==> src/rtl/vector_pkg.sv <==
// vector_pkg: shared opcodes, geometry and state encodings for the vector sequencer.
package vector_pkg;
    localparam int LANES = 16;
    localparam int EW    = 16;
    localparam int VW    = LANES * EW;

    localparam logic [3:0] VADD = 4'b0000;
    localparam logic [3:0] VDOT = 4'b0001;
    localparam logic [3:0] SMUL = 4'b0010;
    localparam logic [3:0] SST  = 4'b0011;
    localparam logic [3:0] VLD  = 4'b0100;
    localparam logic [3:0] VST  = 4'b0101;
    localparam logic [3:0] SLL  = 4'b0110;
    localparam logic [3:0] SLH  = 4'b0111;
    localparam logic [3:0] NOP  = 4'b1111;

    typedef enum logic [1:0] {S_IDLE, S_RUN, S_DONE} state_e;
    typedef enum logic [1:0] {MAC_ADD, MAC_MUL, MAC_MACC} mac_sel_e;

    function automatic logic is_vec(input logic [3:0] op);
        return op == VADD || op == VDOT || op == SMUL;
    endfunction
endpackage

==> src/rtl/vector_op_sequencer_lane_mac.sv <==
// lane_mac: single 16-bit lane add / multiply / multiply-accumulate, results truncated to EW bits.
module lane_mac
    import vector_pkg::*;
(
    input  logic [EW-1:0] a_i,
    input  logic [EW-1:0] b_i,
    input  logic [EW-1:0] acc_in_i,
    input  mac_sel_e      sel_i,
    output logic [EW-1:0] y_o
);
    logic [EW-1:0] prod;
    always_comb begin
        prod = a_i * b_i;
        y_o  = sel_i == MAC_ADD ? a_i + b_i : sel_i == MAC_MUL ? prod : acc_in_i + prod;
    end
endmodule

==> src/rtl/vector_op_sequencer.sv <==
// vector_op_sequencer: steps one shared lane_mac across 16 lanes for VADD/VDOT/SMUL,
// pulsing done for one cycle with the assembled 256-bit result.
module vector_op_sequencer
    import vector_pkg::*;
(
    input  logic          clk,
    input  logic          rst,
    input  logic          start,
    input  logic [3:0]    opcode,
    input  logic [VW-1:0] op_1,
    input  logic [VW-1:0] op_2,
    output logic          busy,
    output logic          done,
    output logic [VW-1:0] result
);
    state_e        state_q, state_d;
    logic [3:0]    lane_q, lane_d;
    logic [3:0]    op_q, op_d;
    logic [VW-1:0] a_q, a_d, b_q, b_d, work_q, work_d, result_q, result_d;
    logic [EW-1:0] acc_q, acc_d, mac_a, mac_b, mac_y;
    mac_sel_e      mac_sel;

    // SMUL broadcasts the scalar in lane 0 of A against every lane of B
    assign mac_a   = op_q == SMUL ? a_q[EW-1:0] : a_q[lane_q*EW +: EW];
    assign mac_b   = b_q[lane_q*EW +: EW];
    assign mac_sel = op_q == VADD ? MAC_ADD : op_q == SMUL ? MAC_MUL : MAC_MACC;

    lane_mac u_mac (
        .a_i      (mac_a),
        .b_i      (mac_b),
        .acc_in_i (acc_q),
        .sel_i    (mac_sel),
        .y_o      (mac_y)
    );

    always_comb begin
        state_d  = state_q;
        lane_d   = lane_q;
        op_d     = op_q;
        a_d      = a_q;
        b_d      = b_q;
        work_d   = work_q;
        acc_d    = acc_q;
        result_d = result_q;
        case (state_q)
            S_IDLE: if (start) begin
                if (is_vec(opcode)) begin
                    a_d     = op_1;
                    b_d     = op_2;
                    op_d    = opcode;
                    work_d  = '0;
                    acc_d   = '0;
                    lane_d  = '0;
                    state_d = S_RUN;
                end else begin
                    work_d   = '0;
                    result_d = '0;
                    state_d  = S_DONE;
                end
            end
            S_RUN: begin
                if (op_q == VDOT) acc_d = mac_y;
                else work_d[lane_q*EW +: EW] = mac_y;
                lane_d = lane_q + 4'd1;
                if (lane_q == 4'(LANES-1)) begin
                    state_d  = S_DONE;
                    result_d = op_q == VDOT ? {{(VW-EW){1'b0}}, acc_d} : work_d;
                end
            end
            default: state_d = S_IDLE;
        endcase
    end

    always_ff @(posedge clk or posedge rst) begin
        if (rst) begin
            state_q  <= S_IDLE;
            lane_q   <= '0;
            op_q     <= '0;
            a_q      <= '0;
            b_q      <= '0;
            work_q   <= '0;
            acc_q    <= '0;
            result_q <= '0;
        end else begin
            state_q  <= state_d;
            lane_q   <= lane_d;
            op_q     <= op_d;
            a_q      <= a_d;
            b_q      <= b_d;
            work_q   <= work_d;
            acc_q    <= acc_d;
            result_q <= result_d;
        end
    end

    assign busy   = state_q != S_IDLE;
    assign done   = state_q == S_DONE;
    assign result = result_q;
endmodule

==> config.mk <==
export PLATFORM = ihp-sg13g2
export DESIGN_NAME = vector_op_sequencer
export DESIGN_NICKNAME = d
export VERILOG_FILES = /design/src/rtl/vector_pkg.sv /design/src/rtl/vector_op_sequencer_lane_mac.sv /design/src/rtl/vector_op_sequencer.sv
export SDC_FILE = /design/constraint.sdc
export NUM_CORES = 2
export LEC_CHECK = 0
export BUFFER_PORTS_ARGS = -buffer_cell sg13g2_buf_2
export CAP_MARGIN = 0
export CORE_MARGIN = 30
export CORE_UTILIZATION = 38
export DETAILED_ROUTE_END_ITERATION = 10
export HOLD_SLACK_MARGIN = 0.12
export PLACE_DENSITY = 0.61
export SETUP_SLACK_MARGIN = 0.1
export SYNTH_ARGS = -nofsm -noshare
export SYNTH_HDL_FRONTEND = slang
export SYNTH_SLANG_ARGS = --single-unit
==> constraint.sdc <==
create_clock -name clk -period 35.7 [get_ports clk]
set_clock_uncertainty 0.05 [all_clocks]
set_input_delay 5.355 -clock clk [delete_from_list [all_inputs] [get_ports clk]]
set_output_delay 5.355 -clock clk [all_outputs]
set_load 0.005 [all_outputs]
==> key figures <==
Timing
  – Final setup violation count: 0
  – Setup tns final: 0 ps
  – Slew HR: between 60% and 70%
  – Maximum clock rate: 123 MHz
  – Final Hold Vio Count: 0
  – Fin crit share: between 20% and 30%
  – Pins over their fanout limit: 1
  – Max-slew violation count: 0
  – RSZ-0062 raised after global routing: false
  – Fin crit period: between 8000 and 9000 ps
  – Tightest Pin Transition: 767 ps

Yosys
  – Most common cell in the synthesized netlist: dfrbpq_1
  – Leading area contributor after synthesis: dfrbpq_1
  – Cells after synthesis: between 5000 and 6000
  – Seq cells post-synth: approximately 1000
  – Post-synthesis sequential area ratio: between 50% and 60%
  – Largest cells by area after synthesis: dfrbpq_1, mux2_1, o21ai_1
  – Post-synth top flop: dfrbpq_1
  – Net Count, Synth: between 5000 and 6000
  – Post-synth top cells: dfrbpq_1, nand2_1, o21ai_1
  – Synth unique cells: 39
  – Mapped Area: slightly below 100000 sq um
  – Mean Syn Cell Area: roughly 18 sq um
  – Area fraction of the dominant cell type after synthesis: 50.9%
  – Synth warn: 1

Clock network
  – Root Driver: buf_16
  – Clk sinks: ~1000
  – Worst-path clk slew: 20 ps
  – Total CTS buffers: around 180
  – Post-CTS sizing: 0
  – Clk Latency, worst-skew pair: between 400 and 500 ps
  – CTS tree: built
  – Hold-fix buffers, CTS: 0
  – Number of H-tree levels: 5
  – CTS max path bufs: 4
  – Post-CTS Setup Bufs: 0

Critical path
  – CP endpoint kind: flop
  – Worst EP required: ~36000 ps
  – R2r startpoint: lane_q[0]
  – Flop-to-flop setup slack: 27770 ps
  – Crit path max fanout: 8
  – CP startpoint kind: input port
  – Reg2reg path depth: 36
  – Worst EP arrival: about 8400 ps
  – Crit Path Category: in2reg
  – Crit Reg-Reg Endpoint: result[61]

Placement
  – Placed Instances: ~6300
  – Detail Placement HPWL: 223000 microns
  – Buffers on Ports: approximately 780
  – Routability cong.: approximately 0.64

Finish
  – Share of cells above drive strength 1: 15.2%
  – Layout Cells excl Fill: approximately 6400
  – Area grow syn2layout: 14.3%
  – Final net count: about 7000
  – Fin util: a little over two fifths

Status
  – Outcome: finished, violations left
  – Violated checks: fanout limit

Floorplan
  – Io pins: roughly 800
  – Tapcell Cnt: 0
  – Die H: roughly 570 microns
  – Die X: ~570 microns
  – Starting Density: 38.1%
  – Core area: 261000 sq um
  – Cell row count: ~140
  – Die area: approximately 330000 sq um

Route
  – Vias after detailed routing: approximately 43000
  – Iter 0 DRT Violations: 2331
  – DR pass1 iterations: 5
  – Drt wl/cell: about 42 microns
  – Vias per std cell: 6.72
  – WL final: between 200000 and 300000 microns
  – Post-route DRC: 0
  – DRT antenna net count: 0

Min path
  – Min-Delay Startpoint: work_q[114]
  – Worst Hold Depth: 2
  – Worst Hold Path EP: work_q[114]
  – Worst min path class: reg2reg

Global routing
  – Largest net degree at the start of global routing: 17
  – First-pass GRT wire length: between 300000 and 400000 microns
  – Vias in the first global route: roughly 45000
  – Gr ovfl total: 0
  – GRT Resource Usage Total: about a tenth
  – Initial antenna violation count: 2

Job
  – Max-Cap Viols: 0
[through the flow]
stage                     worst slack, ps  area (sq um)  hold slack, ps
after floorplan                     12780         99500             213
after global placement              27120        105000             220
after detailed placement            27030        105000             225
after CTS                           27520        114000             232
after global routing                27150        114000             244
final                               27580        114000             231
[layout make-up]
class | instances | area, sq um
Antenna cell | 1 | 5.44
Inverter | 238 | 1300
Multi-Input combinational cell | 3554 | 41700
Clock buffer | 182 | 8260
Timing Repair Buffer | 1434 | 11800
Clock inverter | 1 | 5.44
Sequential cell | 1034 | 50700
Fill cell | 15300 | 147000
[worst max path at each step]
| stage | from | endpoint | slack (ps) |
|---|---|---|---|
| detailed placement | opcode[2] | b_q[117] | 27030 |
| CTS | opcode[2] | b_q[53] | 27520 |
| floorplan | rst | a_q[0] | 12780 |
| global route | lane_q[0] | result[29] | 27150 |
| global placement | opcode[2] | b_q[117] | 27120 |
| finish | opcode[2] | b_q[37] | 27580 |
[worst max-delay path, stage by stage]
cell and delay (ps):
buf_2 50, or2_1 140, a21oi_1 310, nand3_1 430, buf_1 250, buf_1 270, buf_1 220, buf_1 180
buf_1 180, buf_1 200, buf_1 220, buf_1 170, buf_1 200, mux2_1 170
[kinds of logic (layout without fill, tap and decap cells)]
logic type | count (synthesis) | after routing | share of synthesized area [%]
and+or+nand+nor | 1445 | 1445 | 11.9
AOI/OAI and AO/OA | 1198 | 1198 | 11.9
DFF | 1034 | 1034 | 50.9
buffers and inverters | 836 | 1855 | 7.18
muxes | 692 | 692 | 14.9
xor gates and xnor gates | 219 | 219 | 3.20
other | 0 | 1 | 0
[layout by cell type (no fill, tap or decap), types with 14 or more instances in the layout]
| master | netlist | final |
|---|---|---|
| a22oi_1 | 234 | 234 |
| nor2_1 | 228 | 228 |
| a21oi_1 | 172 | 172 |
| a21o_1 | 53 | 53 |
| nor4_1 | 23 | 23 |
| nor2b_1 | 34 | 34 |
| nand4_1 | 45 | 45 |
| or2_1 | 35 | 35 |
| nor3_1 | 37 | 37 |
| buf_2 | 109 | 776 |
| inv_1 | 235 | 236 |
| buf_1 | 388 | 658 |
| nand3_1 | 76 | 76 |
| nand2b_1 | 59 | 59 |
| dfrbpq_1 | 1034 | 1034 |
| o21ai_1 | 680 | 680 |
| and3_1 | 17 | 17 |
| or4_1 | 14 | 14 |
| and2_1 | 74 | 74 |
| xnor2_1 | 173 | 173 |
| mux2_1 | 578 | 578 |
| nand2_1 | 750 | 750 |
| buf_16 | 7 | 182 |
| xor2_1 | 46 | 46 |
| a221oi_1 | 52 | 52 |
| mux4_1 | 114 | 114 |
| or3_1 | 23 | 23 |
[flip-flops by register name, summed over array words and instances (netlist names)]
signal   count
lane_q       4
result     256
a_q        256
op_q         4
acc_q       16
b_q        256
work_q     240
state_q      2
[metal layers]
| layer | part of all wire, % | up-vias | track usage (%) | wire, microns |
|---|---|---|---|---|
| Metal1 | - | 21600 | - | - |
| Metal3 | 51 | 945 | 18.9 | 137000 |
| Metal4 | 3.1 | 12 | 0.409 | 8400 |
| Metal2 | 46 | 20700 | 22.2 | 125000 |
| Metal5 | 0.036 | - | 0 | 98 |
Power is left out: the tool's default activity adds up to more than one toggle a clock period on the data nets, which glitch-free logic cannot reach.
